### config.mk
export PLATFORM = ihp-sg13g2
export DESIGN_NAME = ksa_shuffle
export DESIGN_NICKNAME = d
export VERILOG_FILES = /design/src/rtl/ksa_shuffle.sv
export SDC_FILE = /design/constraint.sdc
export NUM_CORES = 1
export LEC_CHECK = 0
export BUFFER_PORTS_ARGS = -buffer_cell sg13g2_buf_2
export CORE_AREA = 20 20 131 156
export DETAILED_ROUTE_END_ITERATION = 8
export DIE_AREA = 0 0 151 176
export GPL_TIMING_DRIVEN = 0
export PLACE_DENSITY = 0.83
export SLEW_MARGIN = 40
export SYNTH_ARGS = -nofsm -noshare
export SYNTH_HDL_FRONTEND = slang
export SYNTH_SLANG_ARGS = --single-unit
### constraint.sdc
create_clock -name clk -period 2.6 [get_ports clk]
set_input_delay 0.39 -clock clk [delete_from_list [all_inputs] [get_ports clk]]
set_output_delay 0.39 -clock clk [all_outputs]
set_load 0.1 [all_outputs]
### src/rtl/ksa_shuffle.sv
// ksa_shuffle: RC4 key-scheduling shuffle engine.
// It responds to the controller's start/finish handshake. For i = 0..255 it
// computes j = j + S[i] + key[i mod KEY_BYTES] and swaps S[i] with S[j] in
// the external 256x8 S-memory. The memory has one cycle of read latency.
// Every output comes straight from a register, so nothing combinational
// reaches an output from start or mem_q.
module ksa_shuffle #(
    parameter int KEY_BYTES = 3,
    parameter int KEY_W     = 8 * KEY_BYTES
) (
    input  logic             clk,
    input  logic             rst,
    input  logic             start,
    input  logic [KEY_W-1:0] secret_key,
    input  logic [7:0]       mem_q,
    output logic [7:0]       mem_addr,
    output logic [7:0]       mem_data,
    output logic             mem_wren,
    output logic             busy,
    output logic             finish
);

    localparam int KIDX_W = (KEY_BYTES > 1) ? $clog2(KEY_BYTES) : 1;
    localparam logic [KIDX_W-1:0] KIDX_LAST = KIDX_W'(KEY_BYTES - 1);
    localparam logic [KIDX_W-1:0] KIDX_ONE  = KIDX_W'(1);
    localparam logic [KIDX_W-1:0] KIDX_ZERO = KIDX_W'(0);

    // One state per memory step. A full iteration is RD_I..NEXT, which is 7 cycles.
    typedef enum logic [3:0] {
        S_IDLE = 4'd0,
        S_RD_I = 4'd1,
        S_WT_I = 4'd2,
        S_RD_J = 4'd3,
        S_WT_J = 4'd4,
        S_WR_I = 4'd5,
        S_WR_J = 4'd6,
        S_NEXT = 4'd7,
        S_DONE = 4'd8
    } state_t;

    // Selects key byte idx. Byte 0 is the most significant byte of the key.
    // The loop compares idx with each byte number, so no divider is built.
    function automatic logic [7:0] key_byte(input logic [KEY_W-1:0]  key,
                                            input logic [KIDX_W-1:0] idx);
        logic [7:0] b;
        b = 8'h00;
        for (int k = 0; k < KEY_BYTES; k++) begin
            if (idx == KIDX_W'(k)) begin
                b = key[KEY_W-1-8*k -: 8];
            end
        end
        return b;
    endfunction

    state_t            r_state;
    logic [7:0]        r_i;
    logic [7:0]        r_j;
    logic [7:0]        r_si;
    logic [7:0]        r_sj;
    logic [KIDX_W-1:0] r_kidx;
    logic [KEY_W-1:0]  r_key;
    logic [7:0]        r_addr;
    logic [7:0]        r_data;
    logic              r_wren;
    logic              r_busy;
    logic              r_finish;

    logic [7:0]        w_key_byte;
    logic [7:0]        w_j_next;
    logic [7:0]        w_i_next;
    logic [KIDX_W-1:0] w_kidx_next;

    // The key byte for this i, the new j, and the next i and kidx.
    // j uses 8-bit arithmetic and wraps modulo 256.
    always_comb begin
        w_key_byte  = key_byte(r_key, r_kidx);
        w_j_next    = r_j + mem_q + w_key_byte;
        w_i_next    = r_i + 8'd1;
        w_kidx_next = (r_kidx == KIDX_LAST) ? KIDX_ZERO : (r_kidx + KIDX_ONE);
    end

    // Sequencer. Each transition also loads the output registers with the
    // values that belong to the state being entered.
    always_ff @(posedge clk) begin
        if (rst) begin
            r_state  <= S_IDLE;
            r_i      <= 8'h00;
            r_j      <= 8'h00;
            r_si     <= 8'h00;
            r_sj     <= 8'h00;
            r_kidx   <= KIDX_ZERO;
            r_key    <= {KEY_W{1'b0}};
            r_addr   <= 8'h00;
            r_data   <= 8'h00;
            r_wren   <= 1'b0;
            r_busy   <= 1'b0;
            r_finish <= 1'b0;
        end else begin
            r_data   <= 8'h00;
            r_wren   <= 1'b0;
            r_finish <= 1'b0;
            case (r_state)
                S_IDLE: begin
                    r_addr <= 8'h00;
                    if (start) begin
                        r_i     <= 8'h00;
                        r_j     <= 8'h00;
                        r_kidx  <= KIDX_ZERO;
                        r_key   <= secret_key;
                        r_busy  <= 1'b1;
                        r_state <= S_RD_I;
                    end else begin
                        r_busy  <= 1'b0;
                        r_state <= S_IDLE;
                    end
                end
                S_RD_I: begin
                    // Keep addr = i for the cycle in which S[i] comes back.
                    r_addr  <= r_i;
                    r_busy  <= 1'b1;
                    r_state <= S_WT_I;
                end
                S_WT_I: begin
                    r_si    <= mem_q;
                    r_j     <= w_j_next;
                    r_addr  <= w_j_next;
                    r_busy  <= 1'b1;
                    r_state <= S_RD_J;
                end
                S_RD_J: begin
                    r_addr  <= r_j;
                    r_busy  <= 1'b1;
                    r_state <= S_WT_J;
                end
                S_WT_J: begin
                    // S[j] goes straight into the data register for the write to i.
                    r_sj    <= mem_q;
                    r_addr  <= r_i;
                    r_data  <= mem_q;
                    r_wren  <= 1'b1;
                    r_busy  <= 1'b1;
                    r_state <= S_WR_I;
                end
                S_WR_I: begin
                    // When i == j, S[j] was read before either write,
                    // so both writes store the original S[i].
                    r_addr  <= r_j;
                    r_data  <= r_si;
                    r_wren  <= 1'b1;
                    r_busy  <= 1'b1;
                    r_state <= S_WR_J;
                end
                S_WR_J: begin
                    r_addr  <= r_i;
                    r_busy  <= 1'b1;
                    r_state <= S_NEXT;
                end
                S_NEXT: begin
                    r_busy <= 1'b1;
                    if (r_i == 8'hFF) begin
                        r_addr   <= 8'h00;
                        r_finish <= 1'b1;
                        r_state  <= S_DONE;
                    end else begin
                        r_i     <= w_i_next;
                        r_kidx  <= w_kidx_next;
                        r_addr  <= w_i_next;
                        r_state <= S_RD_I;
                    end
                end
                S_DONE: begin
                    // start is ignored here. The engine becomes startable in IDLE.
                    r_addr  <= 8'h00;
                    r_busy  <= 1'b0;
                    r_state <= S_IDLE;
                end
                default: begin
                    r_addr  <= 8'h00;
                    r_busy  <= 1'b0;
                    r_state <= S_IDLE;
                end
            endcase
        end
    end

    assign mem_addr = r_addr;
    assign mem_data = r_data;
    assign mem_wren = r_wren;
    assign busy     = r_busy;
    assign finish   = r_finish;

endmodule

# After elaboration in Yosys (flattened, before gate mapping)
# Cells that the tools add are included.
# totals
register_bits	73
elab_cells	61
# classes
addsub	4
n_eq_ne	12
muxes	21
bitwise_logic	1
n_reduce_logical	12
# op_table
operator	count
two-way mux 8 bit	6
case mux 8 bit (2 select lines)	3
case mux 4 bit (8 select lines)	1
case mux 8 bit (4 select lines)	1
adder 8 bit	2
== test 4 x 3 -> 1 bit, second input constant	4
adder 8 x 1 -> 8 bit, second input constant	1
== test 4 x 2 -> 1 bit, second input constant	2
== test 8 bit, second input constant	1
OR reduction 7 bit	1
two-way mux 2 bit	3
OR reduction 2 bit	3
== test 4 x 1 -> 1 bit, second input constant	1
zero test 4 bit	1
two-way mux 1 bit	4
two-way mux 4 bit	1
!= test 2 bit, second input constant	2
case mux 2 bit (2 select lines)	1
AND reduction 2 bit	2
nonzero test 2 bit	2
AND reduction 3 bit	1
OR reduction 3 bit	1
adder 2 x 1 -> 2 bit, second input constant	1
== test 2 x 1 -> 1 bit, second input constant	1
other kinds (4)	4

# Depth between registers and ports, before layout
# Gate-level depths: netlist (run 1).
# logic_depth
word_depth	6
depth_mapped	15

# Worst setup path after synthesis (run 1)
# No wires, ideal clock.
# synth_timing
kind	in2reg
from	in mem_q[2]
to	reg r_addr[6] (netlist: mem_addr[6])
t_arrival_ps	1845
required_ps	2470
setup_slack_ps	624
cell_stages	14
path_buffers	3
path_cell_list	buf_1 > nor2b_1 > a221oi_1 > o21ai_1 > buf_2 > o21ai_1 > and2_1 > nor2_1 > or3_1 > buf_8 > or4_1 > nand4_1 > mux2_1 > o21ai_1
# synth_via
elab_chain_cells	3
# synth_rtl
element	line_no	source
start: declaration	15	input logic [7:0] mem_q,
adder 8 bit (2 in a row)	77	w_j_next = r_j + mem_q + w_key_byte;
case mux 8 bit (4 select lines)	102	case (r_state)
end signal: assignment	119	r_addr <= r_i;
end signal: assignment	126	r_addr <= w_j_next;
end signal: assignment	131	r_addr <= r_j;
end: declaration	62	logic [7:0] r_addr;
# Every way passes these cells.
# A chain may end at the register's enable or synchronous reset.

# Worst setup path after layout (run 1)
# layout_timing
from	reg r_kidx[1]
to	reg r_addr[7] (netlist: mem_addr[7])
# layout_via
elab_chain_cells	6
# layout_rtl
element	line_no	source
start: declaration	60	logic [KIDX_W-1:0] r_kidx;
start signal: assignment	166	r_kidx <= w_kidx_next;
zero test 2 bit	48	if (idx == KIDX_W'(k)) begin
two-way mux 8 bit (2 in a row)	48	
two-way mux 8 bit *	48	
adder 8 bit *	77	
case mux 8 bit (4 select lines) *	102	
# Every way passes the cells marked *; elsewhere a longest branch is shown, timed or not.

==> summary.txt, run 1 <==
Route
  – WL per Instance: between 20 and 25 um
  – Drt total wl: 15620 um
  – Drc violations: 0
  – Metal3 WL: 6212 um
  – Metal4 WL: about 650 um
  – ANT nets after route: 0
  – Via Count: roughly 4100
  – Metal2 WL: about 9000 um
  – DRT iter0 DRCs: ~250
  – 1st-pass router iterations: 4
  – Routed vias/inst: ~5.8

Worst setup path
  – Reg-to-reg endpoint: mem_addr[7]$_SDFF_PP0_
  – Maximum fanout along the worst path: 8
  – R2R cell count: 14
  – Worst setup path start: r_kidx[1]$_SDFFE_PP0P_
  – CP endpoint kind: flop
  – Worst Path Required: between 2000 and 3000 ps
  – Setup slack, reg-to-reg: 200 ps
  – Setup crit start kind: flop
  – Critical Path AT: 2600 ps
  – CP Class: reg -> reg
  – RR Startpoint: r_kidx[1]$_SDFFE_PP0P_

Finish
  – Filler cells: ~760
  – Layout net count: 738
  – Area grow syn2layout: 20.93%
  – Final std cells w/o fill: just over 700
  – Share of cells above drive strength 1: between 10% and 20%
  – Antenna cells: 0

Floorplan
  – Tap cells: 0
  – Die footprint: 26580 um2
  – Num ports: 54
  – Row count: 35
  – Die Ht: between 150 and 200 um
  – Initial Util: a little over half
  – Core ar.: 14610 um2
  – Die Wd: between 150 and 200 um

Clock network
  – CTS sink cnt: 73
  – CTS clk-pin slew, worst paths: 30 ps
  – CTS Buf Count: 17
  – H-tree depth: 4
  – Skew-Pair Late Insertion Delay: 340 ps
  – CTS tree: built
  – Root Driver: buf_4
  – Clk buf depth: 2

STA
  – Final setup fails: 0
  – Slew HR: about four fifths
  – Min Tclk post-route: between 2000 and 2500 ps
  – Fin. Hold Viols: 0
  – Hold_ws: ~230 ps
  – Final Cycle Share: between 90 and 100%
  – Max-slew violations: 0
  – Fin Setup TNS: 0 ps
  – Max-fanout violation count: 1
  – Setup Skew: approximately 9 ps
  – Least-Margin Pin Slew: ~520 ps
  – Max frequency: 416.1 MHz
  – Unrepaired setup endpoints after global routing: false
  – Worst Slack Setup Final: a little under 200 ps

Status
  – Failing checks: max-fanout violations
  – Status: finished with violations

Synthesis
  – Xor and xnor area share after synthesis: 4.969%
  – Top cell type's share of synthesized area: 45.35%
  – Post-synth top area cell: dfrbpq_1
  – Main combinational cell family by area after synthesis: simple AND/OR/NAND/NOR gates
  – Synth area leaders: dfrbpq_1 (45%), nand2_1 (9.2%), a21oi_1 (8.5%)
  – Top cells by count, synth: nand2_1 (100), a21oi_1 (74), dfrbpq_1 (73)
  – Ys flop type: dfrbpq_1
  – Mux contribution to synthesized area: around 2.8%
  – Top-count cell post-synth: nand2_1
  – Mean Syn Cell Area: around 15 um2
  – Mapped Cells: roughly 530
  – Post-synthesis simple-gate area fraction: 24.13%
  – Cell variety after synth: 33
  – Post-synthesis compound-gate area fraction: 17.06%
  – Share of the yosys chip area belonging to registers: a little under half
  – Ys Warns: 1
  – Post-synthesis sequential element count: 73
  – Synth Cell Area: 7887 um2

Worst hold path
  – Worst Hold End: r_key[18]$_SDFFE_PP0P_
  – Min-Delay Startpoint: secret_key[18]
  – Hold Crit Class: in -> reg
  – Hold depth: 3

Placed design
  – Placed insts: about 700
  – PortBufs: between 50 and 60
  – Final HPWL DP: 12590 um
  – Routability cong.: ~0.5
  – Pre-CTS setup slack: ~36 ps

Pwr
  – Max VDD drop: roughly 5 mV
  – PwrDens: 297.4 nW/um2
  – Leak pwr: roughly 360 nW

GRT
  – Initial antenna violation count: 0
  – Total grt overflow: 0
  – Global-route wire length before repair: ~25000 um
  – Gr usage total: around 8.3%
  – Maximum number of pins on one net before global-route repair: 17
  – Vias in the first global route: approximately 3900

Flow run
  – Max-Cap Viols: 0
## worst max-delay path, stage by stage, from the launching register on
cell and delay (ps):
dfrbpq_1 240, buf_16 100, buf_4 120, mux2_2 220, a22oi_1 190, xnor2_1 200, nand4_1 130, and4_2 140
a221oi_1 190, or3_1 140, buf_8 80, a21oi_1 50, nor3_1 160, mux2_1 240, o21ai_1 50
## layout by cell type, fill, tap and decap left out
| master | instances |
|---|---|
| a22oi_1 | 16 |
| buf_2 | 56 |
| mux2_2 | 2 |
| a221oi_1 | 13 |
| or3_1 | 3 |
| and2_1 | 20 |
| xor2_1 | 9 |
| o21ai_1 | 23 |
| or2_1 | 5 |
| buf_16 | 1 |
| nand2_1 | 100 |
| or4_1 | 2 |
| nor2b_2 | 2 |
| a21o_2 | 1 |
| buf_4 | 2 |
| nand4_1 | 4 |
| dfrbpq_1 | 73 |
| nand3b_1 | 3 |
| inv_1 | 21 |
| nor4_1 | 2 |
| tiehi | 73 |
| nand2b_1 | 12 |
| buf_1 | 62 |
| buf_8 | 17 |
| a21o_1 | 7 |
| mux2_1 | 10 |
| nand3_1 | 8 |
| nor2b_1 | 7 |
| xnor2_1 | 18 |
| and4_2 | 1 |
| nor2_1 | 45 |
| nor4_2 | 2 |
| a21oi_1 | 74 |
| nor3_1 | 9 |
| and3_1 | 5 |
## cell families after synthesis
group	after synthesis
xor gates and xnor gates	27
other	1
AOI/OAI and AO/OA	134
and+or+nand+nor	230
muxes	12
buffers and inverters	56
DFF	73
## repair_timing
action	in CTS	in global routing
setup endpoints to repair	0	6
resized for setup	0	6
setup buffers	0	4
hold buffers	0	0
## per-stage QoR
step	instance area, um2	util (%)	total power, mW
after floorplan	8410	-	1.946
after global placement	8872	60.75	2.035
after detailed placement	9047	61.94	2.065
after CTS	9477	64.88	2.843
after global routing	9538	65.30	2.952
final	9538	65.30	2.837
## flip-flops by register name, indices dropped and copies added, names as in the netlist
name	count
r_state	4
r_j	8
r_kidx	2
busy	1
r_i	8
mem_data	8
r_key	24
finish	1
mem_addr	8
mem_wren	1
r_si	8
## worst max path at each step
stage,endpoint
after global routing,r_j[6]$_SDFFE_PP0P_
final,mem_addr[7]$_SDFF_PP0_
after global placement,mem_addr[6]$_SDFF_PP0_
after detailed placement,mem_addr[6]$_SDFF_PP0_
after floorplan,mem_addr[6]$_SDFF_PP0_
after CTS,mem_addr[6]$_SDFF_PP0_
## layer usage
metal	vias up	share of wire [%]	GRT usage, %
Metal2	1823	56	22.32
Metal4	2	4.1	0.08512
Metal5	-	0.032	0
Metal3	155	40	11.77
Metal1	2146	-	-
## report_power, final
| part | total (mW) | switching (mW) | internal, mW |
|---|---|---|---|
| sequential | 1.63 | 0.0234 | 1.60 |
| combinational | 0.434 | 0.272 | 0.162 |
| clock | 0.776 | 0.304 | 0.471 |
| total | 2.84 | 0.600 | 2.24 |
## final cells by class
cell class	instances	area (um2)	share of cell area [%]
flip-flops and latches	73	3576	37.49
tie cells	73	529.8	5.554
repair buffers	79	675.0	7.076
clock buffers	17	391.9	4.109
plain buffers	42	366.5	3.842
multi-input cells	403	3885	40.73
clock inverters	7	38.10	0.3995
inverters	14	76.20	0.7989
Power figures use the tool's default switching activity.
==> inputs of run 2 (changes only) <==
--- a/config.mk
+++ b/config.mk
@@ -5,12 +5,12 @@
 export SDC_FILE = /design/constraint.sdc
 export NUM_CORES = 1
 export LEC_CHECK = 0
-export BUFFER_PORTS_ARGS = -buffer_cell sg13g2_buf_2
 export CORE_AREA = 20 20 131 156
 export DETAILED_ROUTE_END_ITERATION = 8
 export DIE_AREA = 0 0 151 176
+export DONT_BUFFER_PORTS = 1
 export GPL_TIMING_DRIVEN = 0
-export PLACE_DENSITY = 0.83
+export PLACE_DENSITY = 0.78
 export SLEW_MARGIN = 40
 export SYNTH_ARGS = -nofsm -noshare
 export SYNTH_HDL_FRONTEND = slang
==> summary.txt, run 2 (synthesized netlist as in run 1, its figures left out) <==
Finish
  – Filler cells: between 700 and 800
  – Share of cells above drive strength 1: 4.587%
  – Final std cells w/o fill: between 600 and 700
  – Antenna cells: 0
  – Util after Layout: 61.79%
  – Most common cell after layout, fill and taps aside: nand2_1
  – Area grow syn2layout: 14.42%
  – Layout net count: approximately 700
  – Number of flip-flops in the largest register: 24
  – Most frequent cells in the layout: nand2_1 (100), a21oi_1 (74), dfrbpq_1 (73), tiehi (73), buf_1 (59)
  – Top reg by flops: r_key
  – Area of the multi-input gates: 3861 um2
  – Seq. cell area: roughly 3600 um2

Status
  – Status: finished with violations
  – Failing checks: max-fanout violations

Route
  – Routed vias/inst: 5.917
  – Drc violations: 0
  – WL per Instance: between 20 and 25 um
  – Metal4 WL: approximately 880 um
  – 1st-pass router iterations: 4
  – Drt total wl: 15130 um
  – DRT iter0 DRCs: approximately 300
  – Via Count: between 3000 and 4000
  – Metal2 WL: 8200 um
  – Metal3 WL: ~6100 um
  – ANT nets after route: 0
  – Top routing layer in use: Metal4

Worst setup path
  – RR Startpoint: r_kidx[1]$_SDFFE_PP0P_
  – Crit path largest cell delay: ~230 ps
  – Setup crit start kind: flop
  – Slowest CP cell: mux2_1
  – WP buf/inv: 5
  – Critical path's top delay family: compound AO/OA/AOI/OAI gates
  – R2R cell count: 16
  – Setup slack, reg-to-reg: ~180 ps
  – Worst Path Required: 2790 ps
  – Critical Path AT: approximately 2600 ps
  – Crit-path most repeated cell: buf_2
  – CP Class: reg -> reg
  – Cell Chain, Critical Path: buf_16, buf_2, nor2b_2, buf_2, buf_2, a221oi_1, nor4_1, a21o_1, o21ai_1, a221oi_1, or3_1, buf_8, a21oi_1, nor3_1, mux2_1, o21ai_1
  – Maximum fanout along the worst path: 8
  – CP endpoint kind: flop
  – Reg-to-reg endpoint: mem_addr[7]$_SDFF_PP0_

Clock network
  – CTS Buf Count: 17
  – CTS sink cnt: 73
  – CTS tree: built
  – CTS clk-pin slew, worst paths: 30 ps
  – Clk buf depth: 2
  – Root Driver: buf_4
  – Skew-Pair Late Insertion Delay: ~330 ps
  – H-tree depth: 4

Placed design
  – Final HPWL DP: between 10000 and 15000 um
  – Placed insts: 628
  – Routability cong.: roughly 0.51
  – PortBufs: 0

Floorplan
  – Die footprint: roughly 27000 um2
  – Row count: 35
  – Die Wd: roughly 150 um
  – Core ar.: 14610 um2
  – Tap cells: 0
  – Num ports: between 50 and 60
  – Die Ht: 176 um
  – Initial Util: between 50% and 60%

GRT
  – Gr usage total: approximately 8.1%
  – Maximum number of pins on one net before global-route repair: 17
  – Global-route wire length before repair: 24230 um
  – Total grt overflow: 0
  – Vias in the first global route: roughly 3800
  – Initial antenna violation count: 0

STA
  – Unrepaired setup endpoints after global routing: false
  – Max frequency: 413.7 MHz
  – Max-fanout violation count: 1
  – Final setup fails: 0
  – Slew HR: ~80%
  – Min Tclk post-route: approximately 2400 ps
  – Fin. Hold Viols: 0
  – Fin Setup TNS: 0 ps
  – Setup Skew: approximately 3.7 ps
  – Least-Margin Pin Slew: roughly 530 ps
  – Final Cycle Share: slightly above 90%
  – Max-slew violations: 0

Worst hold path
  – Min-Delay Startpoint: secret_key[8]
  – Hold depth: 2
  – Hold Crit Class: in -> reg
  – Worst Hold End: r_key[8]$_SDFFE_PP0P_

Pwr
  – Total Power: between 2 and 3 mW
  – PwrDens: roughly 310 nW/um2
  – Max VDD drop: roughly 5.5 mV
  – Leak pwr: about 390 nW

Flow run
  – Max-Cap Viols: 0
## run 2: report_power, final
part / switching (mW) / internal [mW]
clock: 0.293 / 0.471
sequential: 0.0488 / 1.60
combinational: 0.237 / 0.144
total: 0.579 / 2.22
## run 2: final cells by class
| class | instances | share of cell area (%) |
|---|---|---|
| Timing Repair Buffer | 25 | 2.051 |
| Multi-Input combinational cell | 403 | 42.78 |
| Buffer | 42 | 4.061 |
| Clock buffer | 17 | 4.343 |
| Tie cell | 73 | 5.871 |
| Inverter | 14 | 0.8444 |
| Clock inverter | 7 | 0.4222 |
| Sequential cell | 73 | 39.63 |
## run 2: metrics by stage
stage          instance area [um2]  hold WS, ps  setup WS [ps]
3_3_place_gp                  8410        284.2          407.9
3_5_place_dp                  8577        287.2          6.017
5_1_grt                       9025        136.1          16.44
2_1_floorplan                 8410        276.6          624.4
6_report                      9025        164.0          183.1
4_1_cts                       9009        150.8          87.23
## run 2: per-layer routing
metal | GRT usage [%] | up-vias
Metal5 | 0 | -
Metal1 | - | 2030
Metal2 | 21.76 | 1705
Metal3 | 11.57 | 135
Metal4 | 0.1702 | 0
## run 2: worst max path at each step
stage                                 startpoint                      to  slack (ps)  depth (start not counted)
final                     r_kidx[1]$_SDFFE_PP0P_  mem_addr[7]$_SDFF_PP0_         180                         16
after global routing      r_kidx[1]$_SDFFE_PP0P_  mem_addr[7]$_SDFF_PP0_          20                         16
after CTS                 r_kidx[1]$_SDFFE_PP0P_  mem_addr[6]$_SDFF_PP0_          90                         15
after detailed placement  r_kidx[1]$_SDFFE_PP0P_  mem_addr[6]$_SDFF_PP0_           6                         15
after global placement    r_kidx[1]$_SDFFE_PP0P_  mem_addr[6]$_SDFF_PP0_         410                         12
after floorplan                         mem_q[2]  mem_addr[6]$_SDFF_PP0_         620                         14
## run 2: timing repair
item,CTS,global route
hold buffers,0,0
setup endpoints to repair,1,4
gates resized for setup,1,1
pin swaps,0,1
setup buffers,0,1
## run 2: worst reg2reg max path: cells and delay by family, from the launching register on
kind | cells | stage delay (ps)
AOI/OAI and AO/OA | 6 | 680
and+or+nand+nor | 4 | 600
buffers and inverters | 5 | 560
muxes | 1 | 230
DFF | 1 | 220
==> inputs of run 3 (changes only) <==
--- a/config.mk
+++ b/config.mk
@@ -10,7 +10,7 @@
 export DIE_AREA = 0 0 151 176
 export DONT_BUFFER_PORTS = 1
 export GPL_TIMING_DRIVEN = 0
-export PLACE_DENSITY = 0.78
+export PLACE_DENSITY = 0.81
 export SLEW_MARGIN = 40
 export SYNTH_ARGS = -nofsm -noshare
 export SYNTH_HDL_FRONTEND = slang
==> constraint.sdc (replaced) <==
create_clock -name clk -period 2.08 [get_ports clk]
set_input_delay 0.312 -clock clk [delete_from_list [all_inputs] [get_ports clk]]
set_output_delay 0.312 -clock clk [all_outputs]
set_load 0.1 [all_outputs]
==> summary.txt, run 3 (synthesized netlist as in run 1, its figures left out) <==
Finish
  – Antenna cells: 0
  – Layout net count: 715
  – Share of cells above drive strength 1: around 6.7%
  – Most common cell after layout, fill and taps aside: nand2_1
  – Top reg by flops: r_key
  – Most frequent cells in the layout: nand2_1 (99), buf_1 (87), tiehi (73)
  – Area grow syn2layout: 18.13%
  – Filler cells: just under 800
  – Number of flip-flops in the largest register: 24

GRT
  – Initial antenna violation count: 0
  – Total grt overflow: 0
  – Global-route wire length before repair: 24880 um
  – Vias in the first global route: ~3900
  – Maximum number of pins on one net before global-route repair: 17
  – Gr usage total: between 8 and 9%

Floorplan
  – Row count: 35
  – Die Wd: 151 um
  – Core ar.: approximately 15000 um2
  – Tap cells: 0
  – Initial Util: between 50% and 60%
  – Die Ht: about 180 um
  – Num ports: 54
  – Die footprint: 26580 um2

Clock network
  – Root Driver: buf_4
  – CTS clk-pin slew, worst paths: around 30 ps
  – Clk buf depth: 2
  – H-tree depth: 4
  – CTS sink cnt: 73
  – Hold Buf Count CTS: 0
  – CTS tree: built
  – Skew-Pair Late Insertion Delay: 330 ps
  – CTS Buf Count: 17

Pwr
  – Clock power share: ~27%
  – Total Power: 3.537 mW
  – Sequential power share: 58.4%
  – Switch share: between 20% and 30%
  – Max VDD drop: about 4.5 mV
  – Leak pwr: roughly 370 nW
  – Int Pwr: 2.789 mW
  – Total net switching power: 747.1 uW
  – Combinational share of power: 14.4%
  – PwrDens: 379.6 nW/um2

Route
  – WL per Instance: between 20 and 25 um
  – 1st-pass router iterations: 4
  – Drc violations: 0
  – Via Count: about 4000
  – ANT nets after route: 0
  – Routed vias/inst: 5.823
  – Drt total wl: roughly 16000 um
  – DRT iter0 DRCs: ~200

Worst setup path
  – CP endpoint kind: flop
  – Critical Path AT: 2380 ps
  – Reg-to-reg endpoint: mem_addr[4]$_SDFF_PP0_
  – CP Class: reg -> reg
  – Critical path's top delay family: compound AO/OA/AOI/OAI gates
  – Maximum fanout along the worst path: 7
  – RR Startpoint: r_kidx[1]$_SDFFE_PP0P_
  – Setup slack, reg-to-reg: -100 ps
  – WP buf/inv: 3
  – Cell Chain, Critical Path: buf_16, mux2_2, a22oi_1, buf_2, xnor2_1, buf_1, xnor2_1, a21o_1, nand3_1, mux2_1, and2_1, a21o_1, nand3_1, a21oi_1
  – Worst Path Required: 2280 ps
  – R2R cell count: 14
  – Setup crit start kind: flop
  – Slowest CP cell: dfrbpq_2
  – Crit path largest cell delay: 210 ps

STA
  – Setup Skew: just over 9 ps
  – Min Tclk post-route: between 2000 and 2500 ps
  – Fin. Hold Viols: 0
  – Max frequency: around 460 MHz
  – Worst Slack Setup Final: -98.02 ps
  – Slew HR: about 77%
  – Least-Margin Pin Slew: between 500 and 600 ps
  – Max-slew violations: 0
  – Final Cycle Share: 104.7%
  – Final setup fails: 6
  – Max-fanout violation count: 1
  – Unrepaired setup endpoints after global routing: true
  – Fin Setup TNS: -493.6 ps

Placed design
  – Final HPWL DP: 12520 um
  – Routability cong.: a little over 0.5
  – PortBufs: 0
  – Pre-CTS setup slack: -477.4 ps

Status
  – Status: finished with violations
  – Failing checks: max-fanout violations, negative setup slack

Flow run
  – Max-Cap Viols: 0

Worst hold path
  – Hold Crit Class: in -> reg
  – Hold depth: 2
  – Worst Hold End: r_key[0]$_SDFFE_PP0P_
  – Min-Delay Startpoint: secret_key[0]
run 3: cell count changes in the layout (fill, tap and decap cells not counted), moves of 2 or more:
cell,change
buf_1,+28
a21oi_1,-3
a21oi_2,+3
buf_2,+2
buf_4,+2
dfrbpq_1,-2
dfrbpq_2,+2
nor4_1,-2
nor4_2,+2
run 3: repair_timing:
action	4_1_cts	5_1_grt
endpoints found under the setup margin	8	18
pin swaps	20	16
setup buffers	23	12
resized for setup	15	9
gates cloned	0	0
run 3: area by class of cell:
type / count / area, um2 / area share [%]
inverters: 14 / 76.20 / 0.8179
repair buffers: 58 / 442.7 / 4.752
tie cells: 73 / 529.8 / 5.686
plain buffers: 40 / 335.7 / 3.603
flip-flops and latches: 73 / 3580 / 38.42
multi-input cells: 403 / 3923 / 42.10
clock buffers: 17 / 391.9 / 4.206
clock inverters: 7 / 38.10 / 0.4090
run 3: metrics by stage:
stage	std cells	hold WS, ps	cell area (um2)	util, %
after global routing	685	50.91	9317	63.79
after global placement	605	284.3	8410	57.58
after CTS	674	73.83	9257	63.38
after floorplan	605	276.6	8410	-
after detailed placement	628	287.7	8577	58.72
final	685	89.27	9317	63.79
run 3: how the worst max path moves through the flow:
stage | start | end | slack, ps | depth (start not counted)
after global placement | r_kidx[1]$_SDFFE_PP0P_ | mem_addr[6]$_SDFF_PP0_ | -120 | 12
final | r_kidx[1]$_SDFFE_PP0P_ | mem_addr[4]$_SDFF_PP0_ | -100 | 14
after CTS | r_kidx[1]$_SDFFE_PP0P_ | mem_addr[6]$_SDFF_PP0_ | -120 | 15
after floorplan | r_kidx[1]$_SDFFE_PP0P_ | mem_addr[6]$_SDFF_PP0_ | 140 | 13
after global routing | r_kidx[0]$_SDFFE_PP0P_ | mem_addr[4]$_SDFF_PP0_ | -260 | 15
after detailed placement | r_kidx[1]$_SDFFE_PP0P_ | mem_addr[6]$_SDFF_PP0_ | -480 | 16
run 3: power by group through the flow:
stage / logic, mW / clock network (mW) / registers, mW
after detailed placement: 0.466 / 0 / 2.09
after floorplan: 0.358 / 0 / 2.07
final: 0.507 / 0.963 / 2.07
after global placement: 0.434 / 0 / 2.08
after global routing: 0.568 / 1.03 / 2.07
after CTS: 0.492 / 0.981 / 2.07
run 3: worst register-to-register path, delay by kind of cell (launching register included):
family,cells,stage delay [ps]
buf+inv,3,320
flops,1,210
simple gates,3,380
mux,2,350
compound gates,4,520
xor+xnor,2,270
run 3: metal layers:
metal   wire length [um]  vias up  track usage, %
Metal5                 3        -               0
Metal4               747        2         0.08512
Metal3              6188      129           11.67
Metal2              9025     1760           22.56
Metal1                 -     2098               -
